===== config.mk =====
export PLATFORM = asap7
export DESIGN_NAME = bram_req_ctrl
export DESIGN_NICKNAME = d
export VERILOG_FILES = /design/src/rtl/bram_req_ctrl.sv
export SDC_FILE = /design/constraint.sdc
export NUM_CORES = 1
export LEC_CHECK = 0
export BUFFER_PORTS_ARGS = -buffer_cell BUFx2_ASAP7_75t_R
export CORE_MARGIN = 1
export CORE_UTILIZATION = 50
export CORNER = BC
export CTS_BUF_LIST = BUFx2_ASAP7_75t_R
export CTS_CLUSTER_DIAMETER = 15
export CTS_CLUSTER_SIZE = 28
export DETAILED_ROUTE_END_ITERATION = 8
export PLACE_DENSITY = 0.8
export SYNTH_ARGS = -nofsm -noshare
export SYNTH_HDL_FRONTEND = slang
export SYNTH_SLANG_ARGS = --single-unit

===== constraint.sdc =====
# times in ps, capacitances in fF
create_clock -name clk -period 150 [get_ports clk]
set_input_delay 22.5 -clock clk [delete_from_list [all_inputs] [get_ports clk]]
set_output_delay 22.5 -clock clk [all_outputs]
set_load 2 [all_outputs]

===== src/rtl/bram_req_ctrl.sv =====
// Request front-end for one bram_block port: turns a valid/ready request stream
// into raw BRAM port signals and queues registered read data in a response FIFO.
module bram_req_ctrl #(
  parameter int WIDTH      = 32,
  parameter int DEPTH      = 32,
  parameter int RESP_DEPTH = 3,
  localparam int AW        = $clog2(DEPTH),
  localparam int CW        = $clog2(RESP_DEPTH + 1)
) (
  input  logic             clk,
  input  logic             reset,
  input  logic             req_valid,
  output logic             req_ready,
  input  logic             req_we,
  input  logic [AW-1:0]    req_addr,
  input  logic [WIDTH-1:0] req_wdata,
  output logic             resp_valid,
  input  logic             resp_ready,
  output logic [WIDTH-1:0] resp_rdata,
  output logic [AW-1:0]    bram_addr,
  output logic             bram_we,
  output logic [WIDTH-1:0] bram_din,
  input  logic [WIDTH-1:0] bram_dout,
  output logic [CW-1:0]    resp_count
);

  localparam int PW = (RESP_DEPTH > 1) ? $clog2(RESP_DEPTH) : 1;

  logic [WIDTH-1:0] mem [RESP_DEPTH];
  logic [PW-1:0]    rd_ptr;
  logic [PW-1:0]    wr_ptr;
  logic [CW-1:0]    count;
  logic             inflight;
  logic             fire;
  logic             push;
  logic             pop;
  logic [CW:0]      credit_used;

  function automatic logic [PW-1:0] ptr_inc(input logic [PW-1:0] p);
    return (p == PW'(RESP_DEPTH - 1)) ? '0 : p + PW'(1);
  endfunction

  // A read in flight already owns a FIFO slot, so it is counted against the credit.
  assign credit_used = {1'b0, count} + {{CW{1'b0}}, inflight};
  assign req_ready   = !reset && (credit_used < (CW+1)'(RESP_DEPTH));
  assign fire        = req_valid && req_ready;

  assign bram_addr   = req_addr;
  assign bram_din    = req_wdata;
  assign bram_we     = fire && req_we;

  assign push        = inflight;
  assign resp_valid  = (count != '0);
  assign pop         = resp_valid && resp_ready;
  assign resp_rdata  = resp_valid ? mem[rd_ptr] : '0;
  assign resp_count  = count;

  always_ff @(posedge clk or posedge reset) begin
    if (reset) begin
      inflight <= 1'b0;
      rd_ptr   <= '0;
      wr_ptr   <= '0;
      count    <= '0;
    end else begin
      inflight <= fire && !req_we;
      if (push) wr_ptr <= ptr_inc(wr_ptr);
      if (pop)  rd_ptr <= ptr_inc(rd_ptr);
      case ({push, pop})
        2'b10:   count <= count + CW'(1);
        2'b01:   count <= count - CW'(1);
        default: count <= count;
      endcase
    end
  end

  // Storage is not reset; entries are only visible once counted.
  always_ff @(posedge clk) begin
    if (push) mem[wr_ptr] <= bram_dout;
  end

`ifndef SYNTHESIS
  a_count_bound: assert property (@(posedge clk) disable iff (reset)
    count <= CW'(RESP_DEPTH));
  a_push_not_full: assert property (@(posedge clk) disable iff (reset)
    push |-> (count < CW'(RESP_DEPTH) || pop));
`endif

endmodule

### Yosys cells after proc, flatten, opt, wreduce, memory -nomap -nowiden

Memory sizes are Yosys's and may differ from the RTL's.
Cells that the tools add are included.

| storage, ports and cells | value |
|---|---|
| memories kept | 1 |
| bits in writable memories | 96 |
| output and inout port bits | 74 |
| word-level logic and storage cells | 30 |
| register bits | 7 |
| bits of input ports | 74 |

| cells by class | value |
|---|---|
| multiplexer cells | 6 |
| add/subtract/negate cells | 5 |
| $lt $le $gt $ge | 1 |
| equal/unequal tests | 4 |
| reduce and logical (&&, ||, !) cells | 9 |

Memory list:

| name | words | bits a word | rd ports | clocked after memory_dff | wr ports | RTL line | RTL |
|---|---|---|---|---|---|---|---|
| mem | 3 | 32 | 1 | 0 | 1 | 29 | `logic [WIDTH-1:0] mem [RESP_DEPTH];` |

Operators with widths:

| cell | count |
|---|---|
| two-way mux 32 bit | 1 |
| adder 2 x 1 -> 2 bit (second input constant) | 3 |
| == test 2 bit (second input constant) | 3 |
| logical AND 1 bit | 5 |
| two-way mux 2 bit | 2 |
| one-hot mux 2 bit (2 select lines) | 1 |
| nonzero test 2 bit | 2 |
| adder 2 x 1 -> 3 bit | 1 |
| < comparator 3 x 2 -> 1 bit (second input constant) | 1 |
| == test 2 x 1 -> 1 bit (second input constant) | 1 |
| zero test 1 bit | 2 |
| two-way mux 1 bit | 2 |
| subtractor 2 x 1 -> 2 bit (second input constant) | 1 |

### Logic depth before layout (Yosys ltp)

Gate-level depths: netlist of the first run.

| depth | value |
|---|---|
| word-level depth | 5 |
| mapped depth | 5 |
| depth with buffers taken out | 3 |

### Worst setup path before layout of the first run

OpenSTA, ideal clock, no wires.

| timing path | value |
|---|---|
| kind | reg-to-output |
| start point | reg count[1] (netlist: resp_count[1]) |
| end point | out resp_rdata[10] |
| stages on the path, launching flop included | 5 |
| data required time | 127.5 ps |
| arrival | 133.1 ps |
| buffers on the path | 2 |
| setup slack | -5.6 ps |
| cell sequence | DFFASRHQNx1 -> AO21x1 -> BUFx3 -> BUFx4f -> OAI22x1 |

| between the ends | value |
|---|---|
| word-level cells in the longest chain between the ends | 2 |

Ends and longest elaborated chain:

| element | RTL line | RTL |
|---|---|---|
| start, declared | 32 | `logic [CW-1:0] count;` |
| start signal, assigned | 69 | `2'b10: count <= count + CW'(1);` |
| start signal, assigned | 70 | `2'b01: count <= count - CW'(1);` |
| start signal, assigned | 71 | `default: count <= count;` |
| nonzero test 2 bit | 53 | `assign resp_valid = (count != '0);` |
| two-way mux 32 bit | 55 | `assign resp_rdata = resp_valid ? mem[rd_ptr] : '0;` |
| end, declared | 19 | `output logic [WIDTH-1:0] resp_rdata,` |

Every way passes these cells.

### Worst setup path in the final report of the first run

| timing path | value |
|---|---|
| start point | reg rd_ptr[0] |
| end point | out resp_rdata[24] |

| between the ends | value |
|---|---|
| word-level cells in the longest chain between the ends | 2 |

Ends and longest elaborated chain:

| element | RTL line | RTL |
|---|---|---|
| start, declared | 30 | `logic [PW-1:0] rd_ptr;` |
| start signal, assigned | 67 | `if (pop) rd_ptr <= ptr_inc(rd_ptr);` |
| memory (3 x 32 bit) | n/a |  |
| two-way mux 32 bit | 55 |  |

Every way passes these cells.

==> flow_summary.toml, run 1 <==
[clock_tree]
clk_path_buf_depth = 2
cts_tree = "done"
h-tree-depth = 3
clkSinkCount = 103
numCtsBuffers = 9
clk_pin_slew_ps = 40
clock_latency_ps = 53
ctsRootBufferMaster = "BUFx2"

[timing]
setup_viol = 127
finClkSkew_ps = 5.55
worstMarginPinSlew_ps = 56.3
final.setup.worst_slack_ps = -76.3
max_slew_margin = 0.824
finalHoldViolCount = 0
fmax_mhz = 4420
finalCritPeriodShare = 1.51
grt_setup_unrepaired = "yes"
maxSlewViolCount = 0
period_needed_ps = 226

[final_layout]
mostFrequentLayoutCell = "INVx1"
final_cell_mix = "INVx1, DFFHQNx1, BUFx2, OR4x1, BUFx3"
multi_input_area_um2 = 34.7
drive_above_1_share = 0.481
seq_area_um2 = 30.6
nets = 813
synthToLayoutAreaGrowth_pct = 24.3
antenna_cells = 0
fin_cells = 834
n_fill_cell = 724

[status]
run_status = "finished with violations"
violations = "setup timing"

[routing]
ant_nets = 0
drt-pass1-iter-count = 4
vias_per_cell = 7.46
vias = 6220
totalWireLength_mm = 1.95
drc = 0
wl_per_cell_um = 2.34
drtIter0Drc = 122

[critical_path]
crit_end = "resp_rdata[24]"
crit_chain = "BUFx6f > BUFx6f > AND2x4 > AO21x1 > OAI22x1 > BUFx3"
cp-start-kind = "register"
rr_endpoint = "rd_ptr[1]"
worstRegToRegCells = 7
reg2reg_slack_ps = -24
slowest_stage = "DFFASRHQNx1"
r2r-start = "rd_ptr[0]"
critPathRequiredTime_ps = 128
critical-path-max-stage-delay_ps = 52
path_class = "reg -> out"
cpMostUsedCell = "BUFx6f"
critPathLaunch = "rd_ptr[0]"
arrival_ps = 204
cp-end-kind = "primary output"
cp_max_fo = 6

[global_route]
grt_pass1_wl_mm = 2.89
grt_overflow = 0
grt_max_degree = 56
track_usage = 0.109
grt_pass1_vias = 5638

[place]
dp_worst_setup_slack_ps = -17.9
numPortBuffers = 73
dpl.cell_count = 732
dpl.hpwl_mm = 1.13
gp_congestion = 0.555

[floorplan]
dieWidth_um = 14.3
core-area_um2 = 149
die_height_um = 14.3
start_util = 0.507
rows = 45
dieArea_um2 = 204
pin_count = 148

[job]
drv_cap = 0

[logic_synthesis]
synth-main-ff-cell = "DFFHQNx1"
ys_types = 27
syn_avg_cell_area_um2 = 0.123
async_flop_share = 0.0680
seq_area_frac_synth = 0.406
ys_ff_latch = 103
syn_inst = 612
netlist_area_um2 = 75.5
yosys_warnings = 1

[power_and_ir_drop]
ir_drop_mv = 12.4
p_leak_nw = 61.2
power.density_mw_per_mm2 = 59200

[min_path]
hold_depth = 5
worstHoldPathType = "in -> reg"
metrics by stage:
stage               instance area, µm²  utilization  TNS (ps)  hold slack, ps  total power [mW]
floorplan                         75.9            -     -81.1            19.7              4.32
global placement                  80.7        0.542     -1102            34.3              4.65
detailed placement                80.7        0.542     -1220            34.5              4.68
CTS                               90.6        0.608     -2985            1.32              5.42
global route                      93.9        0.631     -3608           0.950              5.71
finish                            93.9        0.631     -3080            2.78              5.56
critical path: cells and delay by family (launching register included):
family	cells	cell delay [ps]
compound gates	2	30
flops	1	52
buf+inv	3	52
simple gates	1	14
sequential cells by signal, indices dropped and copies added, names as in the netlist:
name,flops
resp_count,2
rd_ptr,2
inflight,1
mem,96
wr_ptr,2
cell usage after synthesis, types with 2 or more instances:
| master | count | area share |
|---|---|---|
| AND3x1 | 2 | 0.0023 |
| OAI22x1 | 32 | 0.062 |
| INVx2 | 2 | 0.0015 |
| BUFx6f | 9 | 0.017 |
| OAI21x1 | 2 | 0.0031 |
| NAND2x2 | 2 | 0.0039 |
| BUFx3 | 13 | 0.015 |
| AND2x2 | 33 | 0.038 |
| DFFASRHQNx1 | 7 | 0.035 |
| BUFx2 | 65 | 0.063 |
| INVx1 | 102 | 0.059 |
| AO21x2 | 29 | 0.039 |
| AND4x1 | 34 | 0.046 |
| DFFHQNx1 | 96 | 0.37 |
| OR4x1 | 65 | 0.088 |
| AND3x4 | 2 | 0.0054 |
| AO21x1 | 41 | 0.047 |
| BUFx4f | 4 | 0.0062 |
| OA21x2 | 64 | 0.086 |
metal layers:
metal	up-vias	global-route usage	wire [µm]	part of all wire
M7	-	0	0	0
M6	0	0.00125	0	0
M5	8	0.0309	80	0.041
M4	119	0.0396	259	0.13
M3	482	0.217	940	0.48
M2	3303	0.240	672	0.34
M1	2308	-	-	-
layout make-up:
| type | instances | area share |
|---|---|---|
| clock buffers | 10 | 0.00776 |
| clock inverters | 6 | 0.00699 |
| inverters | 105 | 0.0514 |
| multi-input cells | 319 | 0.370 |
| flip-flops and latches | 103 | 0.326 |
| well taps | 90 | 0.0279 |
| tie cells | 7 | 0.00326 |
| repair buffers | 192 | 0.204 |
| repair inverters | 2 | 0.00233 |
where the power goes:
part           internal, mW  leakage (nW)  switching, mW
sequential             1.97          15.4          0.354
clock                 0.113         0.741          0.369
combinational          1.53          45.0           1.22
worst min-delay path by stage:
stage | start | to
final | req_we | inflight
after global routing | bram_dout[5] | mem[0][5]
after CTS | resp_ready | rd_ptr[0]
after detailed placement | req_valid | inflight
after global placement | req_valid | inflight
after floorplan | reset | inflight
repair_timing:
| action | in CTS | in global routing |
|---|---|---|
| setup buffers | 12 | 15 |
| hold endpoints to repair | 43 | 1 |
| gates cloned | 14 | 11 |
| pin swaps | 27 | 20 |
| resized for setup | 112 | 39 |
| hold buffers | 40 | 1 |
| setup endpoints to repair | 135 | 139 |
logic make-up (layout without fill, tap and decap cells):
family | count (synthesis) | count (layout) | share of synthesized area
XOR/XNOR | 1 | 1 | 0.00212
AND/OR/NAND/NOR | 142 | 149 | 0.189
AO/OA/AOI/OAI | 169 | 169 | 0.240
buffers and inverters | 196 | 315 | 0.163
flip-flops | 103 | 103 | 0.406
other | 1 | 7 | 0.000579
No activity file was read; power rests on OpenSTA's default activity.
==> inputs of run 2 (changes only) <==
Settings changed: ABC_AREA set to 1, PLACE_DENSITY 0.8 to 0.81.
==> run 2 against run 1 <==
Net effect: the run still ends with setup timing unresolved; largest power group unchanged; global-route usage shrank 0.59 points; register-to-register slack gained 3 ps; utilization grew 3.3 points; sequential power shrank 6%; synthesized cell count grew 2.5%; critical endpoint unchanged; setup slack lost 0.47 ps; clock power shrank 2%; fmax shrank 0.21%; design area grew 1.5%; sequential share of layout area shrank 0.48 points; combinational power grew 21%.
==> flow_summary.toml, run 2 <==
[status]
run_status = "finished with violations"
violations = "setup timing"

[logic_synthesis]
syn_avg_cell_area_um2 = 0.118
seq_area_frac_synth = 0.414
synthTopCellsByCount = "INVx1, NOR2x1, AO21x1, DFFHQNx1, BUFx2"
yosys_warnings = 1
synth_most_common_cell = "INVx1"
netlist_area_um2 = 74.0
async_flop_share = 0.0680
synth.largest_area_cell = "DFFHQNx1"
ys_ff_latch = 103
post-synth-top-area-fraction = 0.379
ys_types = 26
syn_inst = 627
synth-main-ff-cell = "DFFHQNx1"
synth_area_leaders = "DFFHQNx1, NOR2x1, AO21x1"

[power_and_ir_drop]
ir_drop_mv = 12.3
p_leak_nw = 57.5
power.density_mw_per_mm2 = 62900
power_mw = 6.00

[min_path]
hold_depth = 4
hold_start = "bram_dout[20]"
worstHoldPathType = "in -> reg"
whs_endpoint = "mem[1][20]"

[floorplan]
rows = 44
die_height_um = 14.2
core-area_um2 = 144
dieArea_um2 = 201
dieWidth_um = 14.2
start_util = 0.515
pin_count = 148

[clock_tree]
clkSinkCount = 103
clock_latency_ps = 53
cts_tree = "done"
clk_pin_slew_ps = 38
numCtsBuffers = 9
h-tree-depth = 3
clk_path_buf_depth = 2
ctsRootBufferMaster = "BUFx2"

[global_route]
grt_max_degree = 17
grt_pass1_wl_mm = 2.58
grt_util_m2 = 0.217
grt.m3_usage = 0.220
top_usage_layer = "M3"
track_usage = 0.103
grt_overflow = 0
use_m4 = 0.0296
grt_pass1_vias = 5386

[critical_path]
critical-path-max-stage-delay_ps = 52
r2r-start = "inflight"
critPathLaunch = "rd_ptr[1]"
crit_chain = "INVx2 > BUFx3 > BUFx6f > AOI22x1 > AOI21x1 > BUFx2"
worstRegToRegCells = 5
cp-end-kind = "primary output"
rr_endpoint = "mem[1][28]"
slowest_stage = "DFFASRHQNx1"
path_class = "reg -> out"
cp_max_fo = 16
cp-start-kind = "register"
reg2reg_slack_ps = -21
critPathRequiredTime_ps = 128
arrival_ps = 204

[final_layout]
fin_area_um2 = 95.3
largest_register_ffs = 96
mostFrequentLayoutCell = "INVx1"
drive_above_1_share = 0.396
final_cell_mix = "INVx1, AO21x1, DFFHQNx1, BUFx2, NOR2x2"
n_fill_cell = 707
antenna_cells = 0
top_register = "mem"
synthToLayoutAreaGrowth_pct = 28.9
nets = 830

[routing]
ant_nets = 0
drt-pass1-iter-count = 2
drc = 0
totalWireLength_mm = 1.62
vias_per_cell = 6.45
drtIter0Drc = 116
vias = 5479
wl_per_cell_um = 1.91

[timing]
fmax_mhz = 4410
finalHoldViolCount = 0
finClkSkew_ps = 6.62
maxSlewViolCount = 0
worstMarginPinSlew_ps = 45.9
grt_setup_unrepaired = "yes"
max_slew_margin = 0.856
finalCritPeriodShare = 1.51
setup_viol = 139
final.setup.worst_slack_ps = -76.8
period_needed_ps = 227

[job]
drv_cap = 0

[place]
dpl.hpwl_um = 961
dpl_cell_area_um2 = 80.5
numPortBuffers = 73
gp_congestion = 0.530
-- run 2: cell count changes after synthesis, moves of 13 or more --
cell,change
AOI22x1,+32
OAI22x1,-32
AND2x2,-31
NAND2x1,+33
OR4x1,-65
NOR2x1,+99
AO21x2,-29
AOI21x1,+35
AO21x1,+57
INVx1,+32
AND4x1,-34
OA21x2,-63
BUFx2,-13
-- run 2: cells by family (layout without fill, tap and decap cells) --
logic type / after synthesis / in the layout / synth area share
other: 1 / 7 / 0.000591
buffers and inverters: 209 / 334 / 0.166
AO/OA/AOI/OAI: 169 / 169 / 0.242
AND/OR/NAND/NOR: 143 / 146 / 0.173
flip-flops: 103 / 103 / 0.414
XOR/XNOR: 2 / 2 / 0.00434
-- run 2: metrics by stage --
stage / utilization / setup TNS, ps / instances / setup WS [ps] / hold WS [ps]
2_1_floorplan: - / -492 / 633 / -6.92 / 19.8
3_3_place_gp: 0.560 / -630 / 761 / -11.7 / 35.3
3_5_place_dp: 0.560 / -789 / 761 / -14.5 / 35.5
4_1_cts: 0.634 / -3566 / 845 / -75.3 / 0.0426
5_1_grt: 0.663 / -4941 / 849 / -86.5 / 1.28
6_report: 0.663 / -4164 / 849 / -76.8 / 5.29
-- run 2: timing repair --
item                                   CTS  global route
pin swaps                               31            12
setup endpoints to repair              129           138
resized for setup                      118            71
setup buffers                           14             7
cloned                                  26             0
hold buffers                            29             0
endpoints found under the hold margin   62             0
-- run 2: cell type report --
| class | count | area [µm²] | share of cell area |
|---|---|---|---|
| Clock buffer | 10 | 0.729 | 0.00765 |
| Clock inverter | 6 | 0.671 | 0.00704 |
| Inverter | 137 | 6.17 | 0.0647 |
| Multi-Input combinational cell | 317 | 36.4 | 0.382 |
| Sequential cell | 103 | 30.6 | 0.322 |
| Tap cell | 88 | 2.57 | 0.0269 |
| Tie cell | 7 | 0.306 | 0.00321 |
| Timing Repair Buffer | 181 | 17.8 | 0.187 |
-- run 2: how the worst max path moves through the flow --
stage	slack [ps]	cells past startpoint	to
4_1_cts	-75	6	resp_rdata[12]
3_3_place_gp	-12	5	bram_we
2_1_floorplan	-7	6	mem[1][10]
3_5_place_dp	-14	6	resp_rdata[15]
6_report	-77	6	resp_rdata[24]
5_1_grt	-86	6	resp_rdata[3]
-- run 2: critical path, delay by kind of cell (launching register included) --
kind / cells / cell delay, ps
AO/OA/AOI/OAI: 2 / 25
flip-flops: 1 / 52
buffers and inverters: 4 / 63
-- run 2: where the power goes --
| group | internal (mW) | switching, mW |
|---|---|---|
| Sequential | 2.00 | 0.179 |
| Clock | 0.115 | 0.360 |
| Combinational | 1.55 | 1.79 |
| Total | 3.67 | 2.33 |
-- run 2: metal layers --
metal	wire [µm]	share of wire
M6	2	0.0012
M2	589	0.36
M4	159	0.098
M7	0	0
M5	54	0.033
M3	817	0.50
